## config.mk

```make
export PLATFORM = asap7
export DESIGN_NAME = router_fifo
export DESIGN_NICKNAME = d
export VERILOG_FILES = /design/src/rtl/router_fifo.sv
export SDC_FILE = /design/constraint.sdc
export NUM_CORES = 1
export LEC_CHECK = 0
export ABC_AREA = 1
export BUFFER_PORTS_ARGS = -buffer_cell BUFx4_ASAP7_75t_R
export CAP_MARGIN = 5
export CORE_MARGIN = 1.5
export CORE_UTILIZATION = 47
export CORNER = TC
export DETAILED_ROUTE_END_ITERATION = 7
export PLACE_DENSITY = 0.66
export SETUP_SLACK_MARGIN = 40.0
export SLEW_MARGIN = 20
export SYNTH_ARGS = -nofsm -noshare
export SYNTH_HDL_FRONTEND = slang
export SYNTH_SLANG_ARGS = --single-unit
```

## constraint.sdc

```tcl
# times in ps, capacitances in fF
create_clock -name clk -period 405 [get_ports clk]
set_input_delay 40.5 -clock clk [delete_from_list [all_inputs] [get_ports clk]]
set_output_delay 40.5 -clock clk [all_outputs]
set_load 2 [all_outputs]
```

## src/rtl/router_fifo.sv

```systemverilog
// Per-destination output buffer of the 1x3 router: header-tagged byte FIFO with read-side packet length tracking.
// Optional sticky overflow/underflow flags are enabled by defining ROUTER_FIFO_ERR_EN.
module router_fifo #(
  parameter int DEPTH = 16,
  parameter int AW    = 4,
  parameter int DW    = 8
) (
  input  logic          clk,
  input  logic          rst,
  input  logic          soft_rst,
  input  logic          we,
  input  logic          re,
  input  logic          lfd_state,
  input  logic [DW-1:0] din,
  output logic [DW-1:0] dout,
  output logic          full,
  output logic          empty,
  output logic          pkt_busy
`ifdef ROUTER_FIFO_ERR_EN
  ,
  output logic          ovf_err,
  output logic          udf_err
`endif
);

  localparam logic [AW:0] PTR_ONE = (AW+1)'(1);

  logic [DW:0] mem [DEPTH];
  logic [AW:0] wr_ptr;
  logic [AW:0] rd_ptr;
  logic [6:0]  pkt_cnt;
  logic        clr_pend;
  logic        wr_ok;
  logic        rd_ok;
  logic        flush;
  logic [DW:0] rd_word;

  assign empty    = (wr_ptr == rd_ptr);
  assign full     = (wr_ptr[AW] != rd_ptr[AW]) && (wr_ptr[AW-1:0] == rd_ptr[AW-1:0]);
  assign wr_ok    = we && !full;
  assign rd_ok    = re && !empty;
  assign flush    = rst || soft_rst;
  assign rd_word  = mem[rd_ptr[AW-1:0]];
  assign pkt_busy = (pkt_cnt != '0);

  always_ff @(posedge clk) begin
    if (!flush && wr_ok)
      mem[wr_ptr[AW-1:0]] <= {lfd_state, din};
  end

  // clr_pend remembers that the parity byte just left, so dout returns to zero
  // one cycle later unless a new read overwrites it first.
  always_ff @(posedge clk) begin
    if (flush) begin
      wr_ptr   <= '0;
      rd_ptr   <= '0;
      pkt_cnt  <= '0;
      dout     <= '0;
      clr_pend <= 1'b0;
    end else begin
      if (wr_ok)
        wr_ptr <= wr_ptr + PTR_ONE;
      if (rd_ok) begin
        rd_ptr <= rd_ptr + PTR_ONE;
        dout   <= rd_word[DW-1:0];
        if (rd_word[DW]) begin
          pkt_cnt  <= 7'(rd_word[DW-1:2]) + 7'd1;
          clr_pend <= 1'b0;
        end else if (pkt_cnt != '0) begin
          pkt_cnt  <= pkt_cnt - 7'd1;
          clr_pend <= (pkt_cnt == 7'd1);
        end else begin
          clr_pend <= 1'b0;
        end
      end else if (clr_pend) begin
        dout     <= '0;
        clr_pend <= 1'b0;
      end
    end
  end

`ifdef ROUTER_FIFO_ERR_EN
  always_ff @(posedge clk) begin
    if (flush) begin
      ovf_err <= 1'b0;
      udf_err <= 1'b0;
    end else begin
      if (we && full)
        ovf_err <= 1'b1;
      if (re && empty)
        udf_err <= 1'b1;
    end
  end
`endif

endmodule

```

==> results of run 1 <==
==> cell type report <==
class	instances	area, sq um
tap	120	3.499
clock buffer	27	5.263
inverter	60	2.726
clock inverter	5	0.4228
multi-input combinational	698	67.84
fill	1380	127.9
sequential	174	50.77
timing repair buffer	76	7.552
==> state kept, by name (all words and copies together), names as in the netlist, named ones only <==
signal / cells
mem: 144
dout: 8
pkt_cnt: 7
rd_ptr: 5
wr_ptr: 5
clr_pend: 1
==> worst max-delay path: cells and delay by family, from the launching register on <==
kind	cells	cell delay (ps)
AO/OA/AOI/OAI	4	105
buffers and inverters	2	61
flip-flops	1	69
AND/OR/NAND/NOR	4	82
==> worst max path at each step <==
stage	start	end	slack, ps	cells past startpoint
detailed placement	rd_ptr[3]$_SDFFE_PP0P_	mem[1][0]$_DFFE_PP_	35	10
global placement	rd_ptr[3]$_SDFFE_PP0P_	mem[1][5]$_DFFE_PP_	39	10
floorplan	wr_ptr[2]$_SDFFE_PP0P_	mem[1][7]$_DFFE_PP_	63	12
finish	flop	pkt_cnt[6]$_SDFFE_PP0P_	48	10
CTS	flop	pkt_cnt[2]$_SDFFE_PP0P_	41	10
global route	flop	pkt_cnt[5]$_SDFFE_PP0P_	38	11
==> cells in the final DEF, fill, tap and decap left out, types with 2 or more instances in the layout <==
cell,Yosys,final
AND2x2,29,29
DFFHQNx2,0,2
BUFx2,46,11
XOR2x2,3,3
AO21x2,3,4
OA211x2,3,3
BUFx10,0,19
INVx2,3,4
AND4x1,3,3
NOR2x2,5,5
BUFx24,0,2
NAND2x1,108,108
XNOR2x2,2,2
OR3x1,8,8
OA21x2,37,37
AND3x1,19,19
AOI22x1,2,2
XNOR2x1,2,2
INVx1,56,55
BUFx4f,1,5
BUFx12f,0,2
XOR2x1,2,2
AOI211x1,2,2
NAND2x2,3,3
INVx5,0,2
BUFx4,0,26
DFFHQNx1,174,172
NOR2x1,101,101
AOI21x1,65,65
OR4x1,19,19
INVx3,0,3
BUFx6f,9,3
BUFx3,12,35
OAI21x1,63,63
AO21x1,211,210
==> cell families (layout without fill, tap and decap cells) <==
| family | after synthesis | in the layout | share of synthesized area (%) |
|---|---|---|---|
| AOI/OAI and AO/OA | 388 | 388 | 30.53 |
| and+or+nand+nor | 301 | 301 | 21.64 |
| DFF | 174 | 174 | 39.92 |
| buffers and inverters | 128 | 168 | 6.722 |
| xor gates and xnor gates | 9 | 9 | 1.181 |
==> repair_timing <==
item                                    in CTS  in global routing
endpoints found under the setup margin      41                 29
hold endpoints to repair                    82                  0
resized for setup                            3                  7
setup buffers                                1                 14
pin swaps                                    1                  3
cloned                                       0                  1
hold buffers                                 9                  0
==> routing by layer <==
layer	vias up	track usage, %	part of all wire, %	wire length (microns)
M6	0	0	0	0
M2	4777	19.87	43	1113
M4	43	1.907	7.5	195
M3	382	16.05	48	1246
M1	3406	-	-	-
M7	-	0	0	0
M5	0	1.857	2.2	57
==> power groups by stage <==
| stage | logic [W] | registers (W) | clock network [W] |
|---|---|---|---|
| 2_1_floorplan | 0.000118 | 0.000568 | 0 |
| 3_3_place_gp | 0.000134 | 0.000569 | 0 |
| 3_5_place_dp | 0.000135 | 0.000569 | 0 |
| 4_1_cts | 0.000137 | 0.000553 | 0.000468 |
| 5_1_grt | 0.000148 | 0.000553 | 0.000481 |
| 6_report | 0.000141 | 0.000552 | 0.000465 |
==> per-stage QoR <==
stage / hold WS, ps / area (sq um) / setup WS, ps / total power [W]
after floorplan: 59.86 / 127.1 / 62.61 / 0.0006865
after global placement: 61.14 / 130.0 / 38.72 / 0.0007035
final: 8.265 / 138.1 / 47.50 / 0.001158
after CTS: 5.276 / 136.4 / 40.99 / 0.001157
after detailed placement: 62.33 / 130.0 / 34.55 / 0.0007039
after global routing: 5.559 / 138.1 / 38.47 / 0.001181
==> results.cfg, run 1 <==
[yosys]
synth_flop_cell = DFFHQNx1
synthCells = 1000
ys_seq_area_share_pct = 39.92
synth_area_leaders = DFFHQNx1 40%, AO21x1 15%, NAND2x1 7.4%, NOR2x1 7.0%, AOI21x1 6.0%
synth_top_area_share_pct = 39.92
yosysMostFrequentCell = AO21x1
syn_avg_cell_area_sq_um = 0.1271
async_flop_share_pct = 0
syn_nets = 1014
yosysTopAreaCell = DFFHQNx1
yosys_warnings = 1
ys_types = 37
synth.ff_latch_count = 174
syn_area_sq_um = 127.1
ys_top_cells_by_count = 211 x AO21x1, 174 x DFFHQNx1, 108 x NAND2x1, 101 x NOR2x1, 65 x AOI21x1

[timing]
relSlewSlack_pct = 60.92
rsz0062_at_grt = yes
slew_violations = 0
setup_viol_count_final = 0
fin_crit_ps = 357.5
tns_ps = 0
fmax_mhz = 2797
hold_violations = 0
skew_ps = 7.239
period_share_pct = 88.27
tightest_slew_ps = 125.1

[clocking]
cts_made_buffers = 17
clock-root-buffer = BUFx4
cts_tree = built
clock_path_buffers = 2
clock_latency_ps = 87
cts.sink_count = 174
cts.htree.levels = 4
clkTransAtPathRegs_ps = 18

[critical_path]
reg2reg_slack_ps = 48
critical_path_class = flop to flop
crit_path_top_delay_cell = DFFHQNx2
reg2reg_to = pkt_cnt[6]$_SDFFE_PP0P_
critPathRequiredTime_ps = 476
reg2regPathDepth = 10
path_cells = BUFx12f > NAND2x1 > AO21x1 > NOR2x1 > NOR2x1 > NOR2x2 > AOI21x1 > INVx2 > AO21x1 > AOI21x1
worstSetupStartpointType = flop
arrival_ps = 429
slowest_delay_ps = 69
cp_max_fo = 47
critPathCaptureType = flop

[global_route]
grtUsageTotal_pct = 8.155
grt_max_degree = 47
grt_pass1_vias = 7613
grt.overflow.total = 0
grt_pass1_wl_microns = 3997

[pwr]
ir_drop_uv = 3069
swShare_pct = 24.43
internal-power_w = 0.0008746
seqPwrFrac_pct = 47.7
clkPwrFrac_pct = 40.1
p_leak_nw = 135.7
power_frac_comb_pct = 12.2
powerDensity_nw_per_um2 = 8383
switching_power_w = 0.0002828

[die]
dieArea_sq_um = 378.1
die_h_microns = 19.45
core_sq_um = 265.9
dieWidth_microns = 19.45
num_rows = 60
design.portCount = 25
initial_core_util_pct = 47.80

[finish]
area_growth_pct = 8.627
final_core_util_pct = 51.92
antennaDiodeCount = 0
final_cells = 1160
layout.nets = 1041
drive_gt1_share_pct = 19.62

[route]
vias = 8608
avgViaCountPerCell = 7.421
ant_nets = 0
drtIter0Drc = 163
avgRoutedWirePerCell_microns = 2.252
drtPass1Iterations = 3
route.detailed.drc = 0
drt_wl_total_microns = 2612

[min_path]
hold_start = din[3]
holdPathStages = 3
whs_endpoint = mem[15][3]$_DFFE_PP_
min_path_type = input pin to flop

[placement]
portBuffers = 24
dp_hpwl_microns = 1755
place_congestion = 0.5721
dp_cells = 1103

[run]
drv_cap = 0

[outcome]
status = finished clean
No activity file was read; power rests on OpenSTA's default activity.
==> run 2: changes to the inputs <==
Settings changed: CORE_UTILIZATION 47 to 62, PLACE_DENSITY 0.66 to 0.82, TNS_END_PERCENT from default to 5.
==> run 2 against run 1 <==
Compared with the run above:
- combinational power about the same
- non-clock buffer count down 6
- utilization up 17 points
- sequential share of layout area up 0.21 points
- first-iteration DRC count up 20%
- via count up 1.0%
==> results.cfg, run 2 (synthesis gave the netlist of run 1 again) <==
[global_route]
grtUsageTotal_pct = 10.41
grt_pass1_wl_microns = 4054
grt_max_degree = 75
grt.overflow.total = 0
grt_pass1_vias = 7915

[route]
route.detailed.drc = 0
avgRoutedWirePerCell_microns = 2.245
drtIter0Drc = 195
drt_wl_total_microns = 2555
drtPass1Iterations = 4
avgViaCountPerCell = 7.642
vias = 8697
ant_nets = 0

[run]
drv_cap = 0

[die]
dieWidth_microns = 17.32
initial_core_util_pct = 63.51
core_sq_um = 200.2
design.portCount = 25
dieArea_sq_um = 299.9
die_h_microns = 17.32
num_rows = 52

[timing]
period_share_pct = 89.75
fin_ws_ps = 41.49
relSlewSlack_pct = 65.75
tns_ps = 0
skew_ps = 6.601
fin_crit_ps = 363.5
slew_violations = 0
hold_violations = 0
setup_viol_count_final = 0
fmax_mhz = 2751
tightest_slew_ps = 109.6
rsz0062_at_grt = yes

[critical_path]
critPathRequiredTime_ps = 472
cp_max_fo = 36
arrival_ps = 430
path_cells = INVx2 > BUFx10 > BUFx12f > AND2x2 > OAI21x1 > NAND2x1 > NAND2x1 > AND2x2 > NAND2x1 > OAI21x1 > NAND2x1 > AOI21x1
critical_path_class = flop to flop
slowest_delay_ps = 66
critPathCaptureType = flop
cp_common_cell = NAND2x1
crit_path_top_delay_cell = DFFHQNx2
worstSetupStartpointType = flop

[finish]
antennaDiodeCount = 0
largest_reg_flops = 144
layout_commonest_cell = AO21x1
layout.nets = 1035
area_growth_pct = 8.018
drive_gt1_share_pct = 19.63
layout_common_cells = 210 x AO21x1, 172 x DFFHQNx1, 104 x NAND2x1
final_core_util_pct = 68.60
fillers = 1087
seq_area_sq_um = 50.77
multi_input_area_sq_um = 68.09
final_cells = 1138

[placement]
dp_hpwl_microns = 1725
portBuffers = 24
dp_cells = 1087
pre_cts_ws_ps = 28.14
place_congestion = 0.5899

[pwr]
ir_drop_uv = 3478
p_leak_nw = 134.5
powerDensity_nw_per_um2 = 8380

[clocking]
cts.htree.levels = 4
cts_made_buffers = 17
cts_tree = built
cts.sink_count = 174
clock_latency_ps = 87
clkTransAtPathRegs_ps = 19
clock_path_buffers = 2
clock-root-buffer = BUFx4

[outcome]
status = finished clean

[min_path]
min_path_type = input pin to flop
run 2: changes by cell type in the layout (fill, tap and decap cells not counted), moves of 2 or more:
cell and change:
BUFx2 -2, BUFx3 -2, BUFx6f -2, INVx3 -2
INVx6 +2, NAND2x1 -4, NAND2x2 +4
run 2: final timing paths:
path / end / cells after the start / slack, ps / startpoint
hold reg to reg: mem[7][7]$_DFFE_PP_ / 2 / 62 / mem[7][7]$_DFFE_PP_
setup / recovery: pkt_cnt[5]$_SDFFE_PP0P_ / 12 / 41 / flop
setup reg to reg: pkt_cnt[5]$_SDFFE_PP0P_ / 12 / 41 / flop
hold / removal: mem[14][6]$_DFFE_PP_ / 3 / 6 / din[6]
run 2: timing repair:
| item | 4_1_cts | 5_1_grt |
|---|---|---|
| pin swaps | 0 | 3 |
| endpoints found under the setup margin | 55 | 35 |
| gates resized for setup | 6 | 4 |
| setup buffers | 0 | 10 |
| endpoints found under the hold margin | 82 | 0 |
| hold buffers | 9 | 0 |
run 2: layer usage:
layer	GRT usage, %	vias up	wire length, microns
M1	-	3395	-
M2	24.70	4738	948
M3	21.20	513	1283
M4	2.352	51	269
M5	2.293	0	52
M6	0	0	0
M7	0	-	0
run 2: layout make-up:
cell class                      count  share of cell area, %
Clock inverter                      7                 0.6796
Timing Repair Buffer               70                  5.002
Sequential cell                   174                  36.98
Clock buffer                       25                  3.557
Tap cell                          104                  2.209
Multi-Input combinational cell    698                  49.59
Inverter                           60                  1.986
run 2: worst max-delay path: cells and delay by family (launching register included):
kind,cells,cell delay [ps]
AND/OR/NAND/NOR,6,127
AO/OA/AOI/OAI,3,48
flip-flops,1,66
buffers and inverters,3,80
run 2: per-stage QoR:
step	instance area, sq um	power, W	hold slack, ps
2_1_floorplan	127.1	0.0006865	59.86
3_3_place_gp	129.4	0.0007029	61.01
3_5_place_dp	129.4	0.0007037	61.82
4_1_cts	136.2	0.001147	6.426
5_1_grt	137.3	0.001172	3.612
6_report	137.3	0.001151	6.460
run 2: power by group:
| part | total (W) | internal (W) | switching, W |
|---|---|---|---|
| clock | 0.000458 | 0.000256 | 0.000202 |
| combinational | 0.000140 | 0.0000637 | 0.0000761 |
| sequential | 0.000552 | 0.000539 | 0.0000135 |
| total | 0.00115 | 0.000859 | 0.000292 |
==> run 3: changes to the inputs <==
Settings changed: ABC_AREA 1 to default, CTS_CLUSTER_SIZE from default to 30.
==> run 3 against run 2 <==
Compared with the run above:
- critical path type unchanged
- highest routed layer unchanged
- critical endpoint is now pkt_cnt[6]$_SDFFE_PP0P_
- global-route usage decreased by 1.3 points
- largest power group unchanged
- utilization fell by 1.4 points
- clock skew is 3.3 ps higher
- clock power down 4%
- die area decreased by 2.8%
- total power fell by 2.6%
==> results.cfg, run 3 <==
[critical_path]
cp_max_fo = 42
critical_path_class = flop to flop
critPathRequiredTime_ps = 476
worstSetupStartpointType = flop
critPathCaptureType = flop
reg2reg_slack_ps = 31
arrival_ps = 445

[placement]
portBuffers = 24
dp_cells = 1035
dp_hpwl_microns = 1485
place_congestion = 0.5596

[route]
drt_wl_total_microns = 2162
vias = 7813
drtIter0Drc = 196
route.detailed.drc = 0
ant_nets = 0
avgViaCountPerCell = 7.254
drtPass1Iterations = 4
avgRoutedWirePerCell_microns = 2.007

[outcome]
status = finished clean

[timing]
fin_crit_ps = 374.0
fmax_mhz = 2674
hold_violations = 0
slew_violations = 0
skew_ps = 9.949
period_share_pct = 92.36
setup_viol_count_final = 0
tightest_slew_ps = 103.2
relSlewSlack_pct = 67.75
rsz0062_at_grt = yes
tns_ps = 0

[yosys]
async_flop_share_pct = 0
synth_area_leaders = DFFHQNx1 41%, AO21x1 9.0%, NOR2x1 8.3%, NAND2x1 8.1%, OA211x2 7.3%
synth_compound_area_share_pct = 21.81
synth_top_area_share_pct = 41.30
yosysTopAreaCell = DFFHQNx1
ys_top_cells_by_count = 174 x DFFHQNx1, 127 x AO21x1, 117 x NOR2x1, 114 x NAND2x1, 90 x INVx1
syn_nets = 966
synth_flop_cell = DFFHQNx1
synthCells = 952
yosys_warnings = 1
ys_types = 36
synth.ff_latch_count = 174
ys_seq_area_share_pct = 41.30
synth_xor_xnor_area_share_pct = 2.658
syn_avg_cell_area_sq_um = 0.1291
synth_comb_area_leader = simple AND/OR/NAND/NOR gates
yosys.area_share.simple_pct = 24.86
synthAdderAreaFrac_pct = 0
yosysMostFrequentCell = DFFHQNx1
syn_area_sq_um = 122.9

[pwr]
finalPower_w = 0.001120
ir_drop_uv = 3315
powerDensity_nw_per_um2 = 8626
p_leak_nw = 128.4

[die]
dieWidth_microns = 17.08
die_h_microns = 17.08
dieArea_sq_um = 291.6
initial_core_util_pct = 63.55
core_sq_um = 193.3
num_rows = 51
design.portCount = 25

[clocking]
cts_made_buffers = 17
cts.sink_count = 174
clock_latency_ps = 89
cts_tree = built
clock_path_buffers = 2
clock-root-buffer = BUFx4
clkTransAtPathRegs_ps = 17
cts.htree.levels = 4
postCtsSetupBuffers = 0

[global_route]
grtUsageTotal_pct = 9.113
grt_max_degree = 43
grt.overflow.total = 0
grt_pass1_wl_microns = 3406
grt_pass1_vias = 7017

[finish]
final_cells = 1077
antennaDiodeCount = 0
area_growth_pct = 5.696
layout_common_cells = 172 x DFFHQNx1, 126 x AO21x1, 117 x NOR2x1
layout_commonest_cell = DFFHQNx1
layout.nets = 977
drive_gt1_share_pct = 29.33
largest_reg_flops = 144

[run]
drv_cap = 0

[min_path]
min_path_type = input pin to flop
==> run 3: changes by cell type in the layout (fill, tap and decap cells not counted), moves of 9 or more <==
cell,delta
BUFx3,-16
NAND2x1,+10
INVx1,+35
OR2x2,+9
AND3x1,+9
AO21x1,-84
NOR2x1,+16
AOI21x1,-63
XNOR2x2,+9
OR3x1,+15
OR4x1,-19
OAI21x1,-59
AND2x2,-9
OA211x2,+74
==> run 3: power breakdown <==
group	internal, W	switching (W)	total [W]
Sequential	0.000537	0.0000145	0.000551
Combinational	0.0000738	0.0000543	0.000128
Clock	0.000239	0.000201	0.000441
==> run 3: cell type report <==
cell class | instances | area (sq um)
flip-flops and latches | 174 | 50.78
well taps | 102 | 2.974
inverters | 93 | 4.112
multi-input cells | 620 | 60.62
clock inverters | 8 | 1.254
repair buffers | 57 | 5.642
fillers | 996 | 63.47
clock buffers | 23 | 4.476
==> run 3: routing by layer <==
| layer | up-vias | part of all wire [%] | wire, microns | track usage, % |
|---|---|---|---|---|
| M2 | 4236 | 40 | 867 | 21.45 |
| M4 | 34 | 8.5 | 183 | 2.284 |
| M3 | 379 | 50 | 1076 | 18.60 |
| M1 | 3164 | - | - | - |
| M7 | - | 0 | 0 | 0 |
| M6 | 0 | 0 | 0 | 0 |
| M5 | 0 | 1.6 | 35 | 1.894 |
==> run 3: critical path: stages (launching register included) <==
cell      delay, ps
DFFHQNx2         76
BUFx10           40
NAND2x1          19
OA211x2          28
OA33x2           28
AND2x2           25
AND3x2           35
AND3x1           37
AND3x1           28
OA211x2          26
==> run 3: kinds of logic after synthesis <==
| kind of cell | count (synthesis) |
|---|---|
| AOI/OAI and AO/OA | 263 |
| xor gates and xnor gates | 20 |
| buffers and inverters | 158 |
| DFF | 174 |
| and+or+nand+nor | 337 |
==> run 3: stage by stage <==
| stage | area (sq um) | hold slack (ps) | worst slack, ps | utilization (%) |
|---|---|---|---|---|
| after floorplan | 122.9 | 48.70 | 70.79 | - |
| after global placement | 123.0 | 65.72 | 33.28 | 63.64 |
| after detailed placement | 123.0 | 65.19 | 28.97 | 63.64 |
| after CTS | 129.8 | 3.807 | 40.17 | 67.16 |
| after global routing | 129.9 | 1.302 | 27.11 | 67.17 |
| final | 129.9 | 5.382 | 30.96 | 67.17 |
==> run 3: worst paths after layout <==
check,from,end,cells past startpoint
worst max-delay path,flop,pkt_cnt[6]$_SDFFE_PP0P_,9
worst min-delay path,rst,pkt_cnt[4]$_SDFFE_PP0P_,3
worst max register to register,flop,pkt_cnt[6]$_SDFFE_PP0P_,9
worst min register to register,mem[10][4]$_DFFE_PP_,mem[10][4]$_DFFE_PP_,2
==> run 3: repair_timing <==
action	in CTS	in global routing
resized for setup	6	1
hold endpoints to repair	114	0
hold buffers	11	0
setup endpoints to repair	4	6
